<file path="config.mk">
export PLATFORM = ihp-sg13g2
export DESIGN_NAME = wb_arbiter
export DESIGN_NICKNAME = d
export VERILOG_FILES = /design/src/rtl/wb_arbiter_pkg.sv /design/src/rtl/wb_arbiter_chan_fifo.sv /design/src/rtl/wb_arbiter.sv
export SDC_FILE = /design/constraint.sdc
export NUM_CORES = 1
export LEC_CHECK = 0
export ABC_AREA = 1
export BUFFER_PORTS_ARGS = -buffer_cell sg13g2_buf_2
export CAP_MARGIN = 20
export CORE_ASPECT_RATIO = 0.7
export CORE_MARGIN = 20
export CORE_UTILIZATION = 40
export CTS_BUF_LIST = sg13g2_buf_8
export CTS_CLUSTER_SIZE = 7
export DETAILED_ROUTE_END_ITERATION = 8
export PLACE_DENSITY_LB_ADDON = 0.05
export SYNTH_ARGS = -nofsm -noshare
export SYNTH_HDL_FRONTEND = slang
export SYNTH_SLANG_ARGS = --single-unit
</file>
<file path="constraint.sdc">
create_clock -name clk -period 1.4 [get_ports clk]
set_clock_uncertainty 0.1 [all_clocks]
set_input_delay 0.07 -clock clk [delete_from_list [all_inputs] [get_ports clk]]
set_output_delay 0.07 -clock clk [all_outputs]
set_load 0.05 [all_outputs]
</file>
<file path="src/rtl/wb_arbiter_pkg.sv">
// Shared types for the writeback arbiter: request payload, result-select codes,
// arbitration modes and the writeback data selector.
package wb_arbiter_pkg;

  typedef enum logic [1:0] {
    RESULT_ALU = 2'b00,
    RESULT_MEM = 2'b01,
    RESULT_PC  = 2'b10
  } result_sel_t;

  typedef enum logic {
    ARB_FIXED = 1'b0,
    ARB_RR    = 1'b1
  } arb_mode_t;

  typedef struct packed {
    logic        RegW;
    logic [4:0]  rd;
    logic [1:0]  ResultSelect;
    logic [31:0] ALUResult;
    logic [31:0] MemData;
    logic [31:0] PC4;
  } wb_req_t;

  // Unused select code 2'b11 falls back to the ALU result.
  function automatic logic [31:0] wb_result(input wb_req_t r);
    case (r.ResultSelect)
      RESULT_MEM: return r.MemData;
      RESULT_PC:  return r.PC4;
      default:    return r.ALUResult;
    endcase
  endfunction

endpackage

</file>
<file path="src/rtl/wb_arbiter_chan_fifo.sv">
// Per-channel request queue: power-of-two depth circular buffer, no pop bypass.
module wb_chan_fifo
  import wb_arbiter_pkg::*;
#(
  parameter int unsigned QDEPTH = 2
) (
  input  logic    clk,
  input  logic    rst,
  input  logic    push,
  input  logic    pop,
  input  wb_req_t din,
  output logic    full,
  output logic    empty,
  output wb_req_t head
);

  localparam int unsigned AW = $clog2(QDEPTH);

  wb_req_t        mem [QDEPTH];
  logic [AW-1:0]  wptr;
  logic [AW-1:0]  rptr;
  logic [AW:0]    count;
  logic           do_push;
  logic           do_pop;

  assign do_push = push && !full;
  assign do_pop  = pop && !empty;
  assign full    = (count == (AW+1)'(QDEPTH));
  assign empty   = (count == '0);
  assign head    = mem[rptr];

  always_ff @(posedge clk or posedge rst) begin
    if (rst) begin
      wptr  <= '0;
      rptr  <= '0;
      count <= '0;
    end else begin
      if (do_push) wptr <= wptr + 1'b1;
      if (do_pop)  rptr <= rptr + 1'b1;
      case ({do_push, do_pop})
        2'b10:   count <= count + 1'b1;
        2'b01:   count <= count - 1'b1;
        default: ;
      endcase
    end
  end

  always_ff @(posedge clk) begin
    if (do_push) mem[wptr] <= din;
  end

endmodule

</file>
<file path="src/rtl/wb_arbiter.sv">
// Writeback arbiter: NUM_CH request queues share one register-file write port,
// granted by fixed priority or round robin, with registered WE3/A3/WD3.
module wb_arbiter
  import wb_arbiter_pkg::*;
#(
  parameter int unsigned NUM_CH   = 2,
  parameter int unsigned QDEPTH   = 2,
  parameter arb_mode_t   ARB_MODE = ARB_FIXED
) (
  input  logic                     clk,
  input  logic                     rst,
  input  logic [NUM_CH-1:0]        ch_valid,
  output logic [NUM_CH-1:0]        ch_ready,
  input  wb_req_t [NUM_CH-1:0]     ch_req,
  output logic                     WE3,
  output logic [4:0]               A3,
  output logic [31:0]              WD3,
  output logic [$clog2(NUM_CH):0]  wb_ch
);

  localparam int unsigned CHW = $clog2(NUM_CH) + 1;

  logic [NUM_CH-1:0] full;
  logic [NUM_CH-1:0] empty;
  logic [NUM_CH-1:0] pop;
  wb_req_t           head [NUM_CH];
  logic [CHW-1:0]    last_grant;
  logic [CHW-1:0]    grant;
  logic              any_grant;
  wb_req_t           sel_req;
  int unsigned       idx;

  for (genvar i = 0; i < NUM_CH; i++) begin : g_ch
    wb_chan_fifo #(.QDEPTH(QDEPTH)) u_fifo (
      .clk   (clk),
      .rst   (rst),
      .push  (ch_valid[i]),
      .pop   (pop[i]),
      .din   (ch_req[i]),
      .full  (full[i]),
      .empty (empty[i]),
      .head  (head[i])
    );
  end

  assign ch_ready = ~full;

  // Walk channels in priority order; the inner loop keeps every index constant.
  always_comb begin
    any_grant = 1'b0;
    grant     = '0;
    sel_req   = '0;
    pop       = '0;
    idx       = 0;
    for (int unsigned k = 0; k < NUM_CH; k++) begin
      idx = (ARB_MODE == ARB_RR) ? (32'(last_grant) + 1 + k) % NUM_CH : k;
      for (int unsigned j = 0; j < NUM_CH; j++) begin
        if (!any_grant && !empty[j] && (j == idx)) begin
          any_grant = 1'b1;
          grant     = CHW'(j);
          sel_req   = head[j];
        end
      end
    end
    for (int unsigned j = 0; j < NUM_CH; j++) begin
      pop[j] = any_grant && (grant == CHW'(j));
    end
  end

  always_ff @(posedge clk or posedge rst) begin
    if (rst) begin
      last_grant <= CHW'(NUM_CH - 1);
    end else if (any_grant) begin
      last_grant <= grant;
    end
  end

  always_ff @(posedge clk or posedge rst) begin
    if (rst) begin
      WE3   <= 1'b0;
      A3    <= '0;
      WD3   <= '0;
      wb_ch <= '0;
    end else if (any_grant) begin
      WE3   <= sel_req.RegW && (sel_req.rd != '0);
      A3    <= sel_req.rd;
      WD3   <= wb_result(sel_req);
      wb_ch <= grant;
    end else begin
      WE3   <= 1'b0;
    end
  end

endmodule

</file>
<file path="ihp-sg13g2_excerpts/config.mk">
# Some lines of ihp-sg13g2/config.mk
# A value set with ?= is a default, which the design's own settings replace.
export DONT_USE_CELLS += \
sg13g2_lgcp_1 \
sg13g2_sighold \
sg13g2_slgcp_1 \
sg13g2_dfrbp_2
export MIN_ROUTING_LAYER    ?= Metal2
export MAX_ROUTING_LAYER    ?= Metal5
</file>
<file path="ihp-sg13g2_excerpts/tech.lef">
# Some lines of ihp-sg13g2/lef/sg13g2_tech.lef
LAYER Metal1
  TYPE ROUTING ;
  DIRECTION HORIZONTAL ;
  PITCH 0.42 ;
  WIDTH 0.16 ;
END Metal1
LAYER Metal2
  TYPE ROUTING ;
  DIRECTION VERTICAL ;
  PITCH 0.48 ;
  WIDTH 0.20 ;
END Metal2
LAYER Metal3
  TYPE ROUTING ;
  DIRECTION HORIZONTAL ;
  PITCH 0.42 ;
  WIDTH 0.20 ;
END Metal3
LAYER Metal4
  TYPE ROUTING ;
  DIRECTION VERTICAL ;
  PITCH 0.48 ;
  WIDTH 0.20 ;
END Metal4
LAYER Metal5
  TYPE ROUTING ;
  DIRECTION HORIZONTAL ;
  PITCH 0.42 ;
  WIDTH 0.20 ;
END Metal5
# Some lines of ihp-sg13g2/lef/sg13g2_stdcell.lef
SITE CoreSite
  CLASS CORE ;
  SIZE 0.48 BY 3.78 ;
END CoreSite
</file>
<file path="ihp-sg13g2_excerpts/setRC.tcl">
# Some lines of ihp-sg13g2/setRC.tcl
# kohm/um and pF/um, for estimates until the routed wires are extracted.
set_layer_rc -layer Metal2 -resistance 2.53519E-03 -capacitance 1.69121E-04
set_layer_rc -layer Metal3 -resistance 1.54329E-03 -capacitance 1.82832E-04
set_layer_rc -layer Metal4 -resistance 6.31424E-04 -capacitance 1.66454E-04
set_layer_rc -layer Metal5 -resistance 6.84051E-04 -capacitance 8.57431E-05
set_wire_rc -signal -resistance 2.07259E-03 -capacitance 1.73072E-04
set_wire_rc -clock -resistance 2.48603E-03 -capacitance 1.44812E-04
</file>
<file path="ihp-sg13g2_excerpts/cells.lib">
/* An excerpt, not the whole library; the values are those that the flow read. It holds, for a
   selection of cell families, the type with the most instances after synthesis. Some cells of the
   worst setup path after synthesis are included. Some of that path's arcs have their delay table,
   in full. Further tables are examples, with their first few index points only. Everything else is
   left out. */
/* ihp-sg13g2/lib/sg13g2_stdcell_typ_1p20V_25C.lib */
library (sg13g2_stdcell_typ_1p20V_25C) {
  delay_model : table_lookup;
  capacitive_load_unit (1,pf);
  leakage_power_unit : "1pW";
  time_unit : "1ns";
  voltage_unit : "1V";
  nom_temperature : 25;
  nom_voltage : 1.2;
  operating_conditions (sg13g2_stdcell_typ_1p20V_25C) {
    process : 1;
    temperature : 25;
    voltage : 1.2;
  }
  lu_table_template (TIMING_DELAY_7x7ds1) {
    variable_1 : input_net_transition;
    variable_2 : total_output_net_capacitance;
  }
  power_lut_template (passive_POWER_7x1ds1) {
    variable_1 : input_transition_time;
  }
  cell (sg13g2_buf_2) {
    area : 9.072;
    pin (X) {
      direction : "output";
      function : "A";
      timing () {
        related_pin : "A";
        timing_sense : positive_unate;
        timing_type : combinational;
        cell_rise (TIMING_DELAY_7x7ds1) {
          index_1 ("0.0186, 0.0966, 0.174, 0.3294, 0.6408, 1.263, 2.5074");
          index_2 ("0.001, 0.0468, 0.078, 0.1296, 0.216, 0.36, 0.6");
          values ( \
            "0.0560683, 0.126202, 0.169967, 0.241918, 0.362315, 0.562233, 0.895548", \
            "0.0935084, 0.164723, 0.20844, 0.280341, 0.400506, 0.601202, 0.934418", \
            "0.117733, 0.190429, 0.234213, 0.306203, 0.42641, 0.626761, 0.960431", \
            "0.152792, 0.229717, 0.272788, 0.344359, 0.46425, 0.664215, 0.997503", \
            "0.200937, 0.287749, 0.330368, 0.401223, 0.520785, 0.719891, 1.05289", \
            "0.26609, 0.368462, 0.411913, 0.48229, 0.601108, 0.800279, 1.13212", \
            "0.354724, 0.48041, 0.528316, 0.600564, 0.719995, 0.917843, 1.24889" \
          );
        }
      }
    }
    pin (A) {
      direction : "input";
      capacitance : 0.00261926;
    }
  }
  cell (sg13g2_dfrbpq_1) {
    area : 48.9888;
    cell_leakage_power : 510.516;
    pin (Q) {
      direction : "output";
      function : "IQ";
    }
    pin (CLK) {
      direction : "input";
      capacitance : 0.00276968;
      internal_power () {
        rise_power (passive_POWER_7x1ds1) {
          index_1 ("0.0186, 0.0966");
          values ( \
            "0.0110468, 0.0106605" \
          );
        }
      }
    }
    pin (D) {
      direction : "input";
      capacitance : 0.00141962;
    }
    pin (RESET_B) {
      direction : "input";
      capacitance : 0.00508666;
    }
    ff (IQ,IQN) {
      clear : "RESET_B'";
      clocked_on : "CLK";
      next_state : "D";
    }
  }
  cell (sg13g2_inv_1) {
    area : 5.4432;
    cell_leakage_power : 63.0032;
    pin (Y) {
      direction : "output";
      function : "!(A)";
      timing () {
        related_pin : "A";
        timing_sense : negative_unate;
        timing_type : combinational;
        cell_fall (TIMING_DELAY_7x7ds1) {
          index_1 ("0.0186, 0.0966, 0.174, 0.3294, 0.6408, 1.263, 2.5074");
          index_2 ("0.001, 0.0234, 0.039, 0.0648, 0.108, 0.18, 0.3");
          values ( \
            "0.0198838, 0.0721482, 0.106608, 0.163526, 0.258838, 0.417664, 0.68239", \
            "0.0396842, 0.11785, 0.155482, 0.21366, 0.309006, 0.467732, 0.732414", \
            "0.0504068, 0.151895, 0.196172, 0.259858, 0.357974, 0.517016, 0.781368", \
            "0.0639681, 0.20284, 0.259958, 0.33725, 0.447722, 0.613551, 0.87889", \
            "0.0825663, 0.278092, 0.355484, 0.457674, 0.59548, 0.788178, 1.07181", \
            "0.10692, 0.382434, 0.493138, 0.633677, 0.820791, 1.06594, 1.40599", \
            "0.138582, 0.518518, 0.678865, 0.883179, 1.1421, 1.4823, 1.92415" \
          );
        }
      }
    }
    pin (A) {
      direction : "input";
      capacitance : 0.00286745;
    }
  }
  cell (sg13g2_nand2_1) {
    area : 7.2576;
    cell_leakage_power : 81.2456;
    pin (Y) {
      direction : "output";
      function : "!(A*B)";
    }
    pin (A) {
      direction : "input";
      capacitance : 0.00288593;
    }
    pin (B) {
      direction : "input";
      capacitance : 0.00297812;
    }
  }
  cell (sg13g2_nor2_1) {
    area : 7.2576;
    cell_leakage_power : 82.9235;
    pin (Y) {
      direction : "output";
      function : "!(A+B)";
    }
    pin (A) {
      direction : "input";
      capacitance : 0.00304068;
    }
    pin (B) {
      direction : "input";
      capacitance : 0.00291906;
    }
  }
  cell (sg13g2_o21ai_1) {
    area : 9.072;
    cell_leakage_power : 126.64;
    pin (Y) {
      direction : "output";
      function : "!((A1+A2)*B1)";
    }
    pin (A1) {
      direction : "input";
      capacitance : 0.00337155;
    }
    pin (A2) {
      direction : "input";
      capacitance : 0.0033406;
    }
    pin (B1) {
      direction : "input";
      capacitance : 0.00320963;
    }
  }
}
</file>
Use of the excerpt's cells after synthesis
{ "synth_cells_by_type": {"columns": ["cell_type", "count", "area_um2"], "rows": [
  ["nand2_1", 673, 4884.4],
  ["o21ai_1", 521, 4726.5],
  ["dfrbpq_1", 463, 22681.8],
  ["inv_1", 320, 1741.8],
  ["nor2_1", 82, 595.1],
  ["buf_2", 67, 607.8],
  ["other types (20)", 620, 6595.3],
  ["total", 2746, 41832.8]
]} }

Slew, load and delay along the worst setup path after synthesis
OpenSTA, ideal clock, no wires.
{ "synth_launch": {"path_type": "reg2reg", "launch_clock_arrival_ns": 0.0000} }
{ "synth_arcs": {"columns": ["cell_type", "pins", "edges", "input_transition_ns", "fanout", "load_cap_pF", "cell_delay_ns", "out_arrival_ns"], "rows": [
  ["dfrbpq_1", "CLK -> Q", "rise -> fall", 0.0000, 4, 0.0116, 0.1713, 0.1713],
  ["inv_1", "A -> Y", "fall -> rise", 0.0449, 3, 0.0091, 0.0532, 0.2245],
  ["nand2_1", "A -> Y", "rise -> fall", 0.0494, 3, 0.0560, 0.2739, 0.4984],
  ["nand2_1", "A -> Y", "fall -> rise", 0.3179, 2, 0.0080, 0.1120, 0.6104],
  ["inv_1", "A -> Y", "rise -> fall", 0.0948, 3, 0.0086, 0.0654, 0.6758],
  ["nand2_1", "A -> Y", "fall -> rise", 0.0463, 1, 0.0027, 0.0355, 0.7113],
  ["buf_2", "A -> X", "rise -> rise", 0.0291, 3, 0.0164, 0.0848, 0.7961],
  ["buf_8", "A -> X", "rise -> rise", 0.0453, 10, 0.0822, 0.1008, 0.8968],
  ["buf_4", "A -> X", "rise -> rise", 0.0545, 10, 0.0293, 0.1133, 1.0102],
  ["nand2_1", "A -> Y", "rise -> fall", 0.0472, 1, 0.0031, 0.0480, 1.0582],
  ["o21ai_1", "B1 -> Y", "fall -> rise", 0.0358, 1, 0.0014, 0.0329, 1.0911]
]} }
{ "synth_capture": {"t_arrival_ns": 1.0911, "t_required_ns": 1.1732, "setup_slack_ns": 0.0820} }

==> reports/results.ini <==
[status]
status=finished with violations
violations=fanout limit, setup timing

[detailed_routing]
wl_mm=115
drt-pass1-iter-count=5
dr_total_vias=20900
drtIter0Drc=950
wl_metal2_mm=56.0
post-route-drc-count=0
top_layer_used=Metal5
metal4_length_mm=2.45
wire_per_inst_um=28.8
ant_nets=0
vias_per_cell=5.22
wl_metal3_mm=56.5

[finish]
drive_gt1_frac=0.193
nets=4197
fillers=5678
final_util=0.562
multiInputGateArea_mm2=0.0152
diodes=0
regArea_mm2=0.0227
syn_to_final_growth_pct=37.2

[synthesis]
synth.top_cell.area_share=0.542
synth.largest_area_cell=dfrbpq_1
ys_warn_count=1
synth_area_per_cell_um2=15.2
netlist_area_mm2=0.0418
ys_types=26
synthTopCellsByArea=dfrbpq_1 54%, nand2_1 12%, o21ai_1 11%, nand2b_1 4.5%, inv_1 4.2%
yosysSeqAreaShare=0.542
ys_ff_latch=463
synthCells=2746

[sta]
setup_slack_ns=-0.0501
rsz0062_at_grt=true
slew_headroom=0.846
min_period_over_period=1.04
fmax_mhz=690
setup_viol=10
worstMarginPinSlew_ns=0.385
fanout_violations=1
finalMaxSlewViolations=0
final_hold_viol_count=0
timing.setup.tns_ns=-0.203
post-route-min-period_ns=1.45
holdWs_ns=0.175

[floorplan]
initial_utilization=0.410
die_area_mm2=0.132
rows=70
ios=254
core_area_mm2=0.102
die_h_um=311
num_tap_cells=0
fp.dieW_um=427

[global_route]
grt_pass1_wl_mm=166
grt_max_degree=17
grt_pass1_vias=22000
grt.overflow.total=0
antenna_found_initial=0
track_usage=0.110

[placement]
dp_hpwl_mm=93.5
place_congestion=0.514
post-place-ws_ns=-0.181
port_buffers=252

[clock_network]
cts_sinks=463
clock_latency_ns=0.37
cts_made_buffers=84
cts_tree=built
cts-root-buf=buf_8
clock_path_buffers=3
clkTransAtPathRegs_ns=0.04
htree_num_levels=4

[setup_path]
critPathKind=reg -> reg
arrival_ns=1.60
startpoint_type=flop
end_kind=flop
cp_max_fo=8
required_ns=1.55

[power_and_ir_drop]
power_density_mw_per_mm2=945
ir_drop_uv=21400
p_leak_nw=3200

[worst_hold_path]
hold_class=in -> reg

[run]
drv_cap=0

power breakdown:
| group | total (mW) | switching, mW | internal, mW |
|---|---|---|---|
| Sequential | 26.1 | 1.91 | 24.2 |
| Combinational | 19.2 | 10.1 | 9.08 |
| Clock | 8.84 | 3.75 | 5.09 |
cell families (layout without fill, tap and decap cells):
kind of cell / count (synthesis) / after routing / synth area share
flops: 463 / 463 / 0.542
other cells: 2 / 417 / 0.000347
buf+inv: 509 / 1346 / 0.0998
xor+xnor: 3 / 3 / 0.00104
compound gates: 562 / 562 / 0.122
simple gates: 1207 / 1207 / 0.234
worst max-delay path: stages, from the launching register on:
cell	delay, ns
dfrbpq_2	0.20
buf_16	0.09
buf_8	0.08
buf_16	0.07
buf_16	0.08
buf_16	0.07
o21ai_1	0.27
nand2_1	0.15
nand2_1	0.05
nor2b_2	0.10
nor2_1	0.04
nand3_1	0.03
sequential cells by signal, indices dropped and copies added (netlist names):
register,count
g_ch.u_fifo.mem,416
WD3,32
A3,5
g_ch.u_fifo.count,4
g_ch.u_fifo.rptr,2
g_ch.u_fifo.wptr,2
WE3,1
wb_ch,1
timing repair:
action	CTS	global route
gates resized for setup	63	140
pin swaps	40	87
setup buffers	10	17
hold endpoints to repair	421	0
setup endpoints to repair	73	145
hold buffers	210	0
synthesized netlist by cell type:
library cell / number
nand2b_1: 206
a22oi_1: 1
nor2_1: 82
nor3_1: 2
tiehi: 1
buf_4: 52
nor2b_2: 56
nor2_2: 3
buf_2: 67
inv_1: 320
nand3_1: 168
and2_1: 2
a21oi_1: 35
buf_16: 1
buf_1: 35
dfrbpq_1: 463
a21o_1: 5
xnor2_1: 3
nand2_1: 673
nand3b_1: 1
nor2b_1: 9
inv_2: 2
buf_8: 32
nand2_2: 5
tielo: 1
o21ai_1: 521
placed cells by master (no fill, tap or decap):
cell type        n
nand3_1        168
nor2_2          28
nand2_1        645
dfrbpq_1       460
inv_1          320
nand2b_1       204
nand2_2         33
buf_4           71
nor2_1          57
buf_8          192
a21oi_1         32
inv_2            2
a22oi_1          1
nor2b_2         61
dlygate4sd3_1  210
buf_16          28
nor3_2           2
inv_4            1
tiehi          416
nand2b_2         2
and2_1           2
buf_1          178
a21oi_2          3
dfrbpq_2         3
a21o_1           5
tielo            1
xnor2_1          3
buf_2          343
nor2b_1          4
nand3b_1         1
inv_8            1
o21ai_1        521
final cells by class:
class,instances,share of cell area
flip-flops and latches,463,0.395
tie cells,417,0.0527
clock buffers,97,0.0399
inverters,322,0.0308
repair buffers,925,0.216
clock inverters,2,0.000285
multi-input cells,1772,0.265
final timing paths:
path                                                startpoint                             endpoint  slack [ns]  depth (start not counted)
setup / recovery               g_ch[1].u_fifo.rptr$_DFFE_PP0P_                   WD3[5]$_DFFE_PP0P_       -0.05                         11
hold / removal                                      ch_req[55]  g_ch[0].u_fifo.mem[1][55]$_DFFE_PP_        0.17                          4
setup reg to reg               g_ch[1].u_fifo.rptr$_DFFE_PP0P_                   WD3[5]$_DFFE_PP0P_       -0.05                         11
hold reg to reg            g_ch[0].u_fifo.mem[0][94]$_DFFE_PP_  g_ch[0].u_fifo.mem[0][94]$_DFFE_PP_        0.19                          2
max in group asynchronous                                  rst                 wb_ch[0]$_DFFE_PP0P_        0.80                          4
min in group asynchronous                                  rst  g_ch[0].u_fifo.count[0]$_DFFE_PP0P_        0.20                          3
layer usage:
| metal | up-vias | global-route usage |
|---|---|---|
| Metal2 | 9454 | 0.241 |
| Metal3 | 293 | 0.201 |
| Metal5 | - | 0 |
| Metal1 | 11100 | - |
| Metal4 | 6 | 0.000815 |
per-stage QoR:
| stage | total power, mW | area (µm²) | cells |
|---|---|---|---|
| after floorplan | 35.4 | 44800 | 3161 |
| after global placement | 42.9 | 50000 | 3669 |
| after CTS | 52.7 | 56200 | 3988 |
| after detailed placement | 43.1 | 50000 | 3672 |
| final | 54.2 | 57400 | 3998 |
| after global routing | 56.8 | 57400 | 3998 |
No activity file was read; power rests on OpenSTA's default activity.
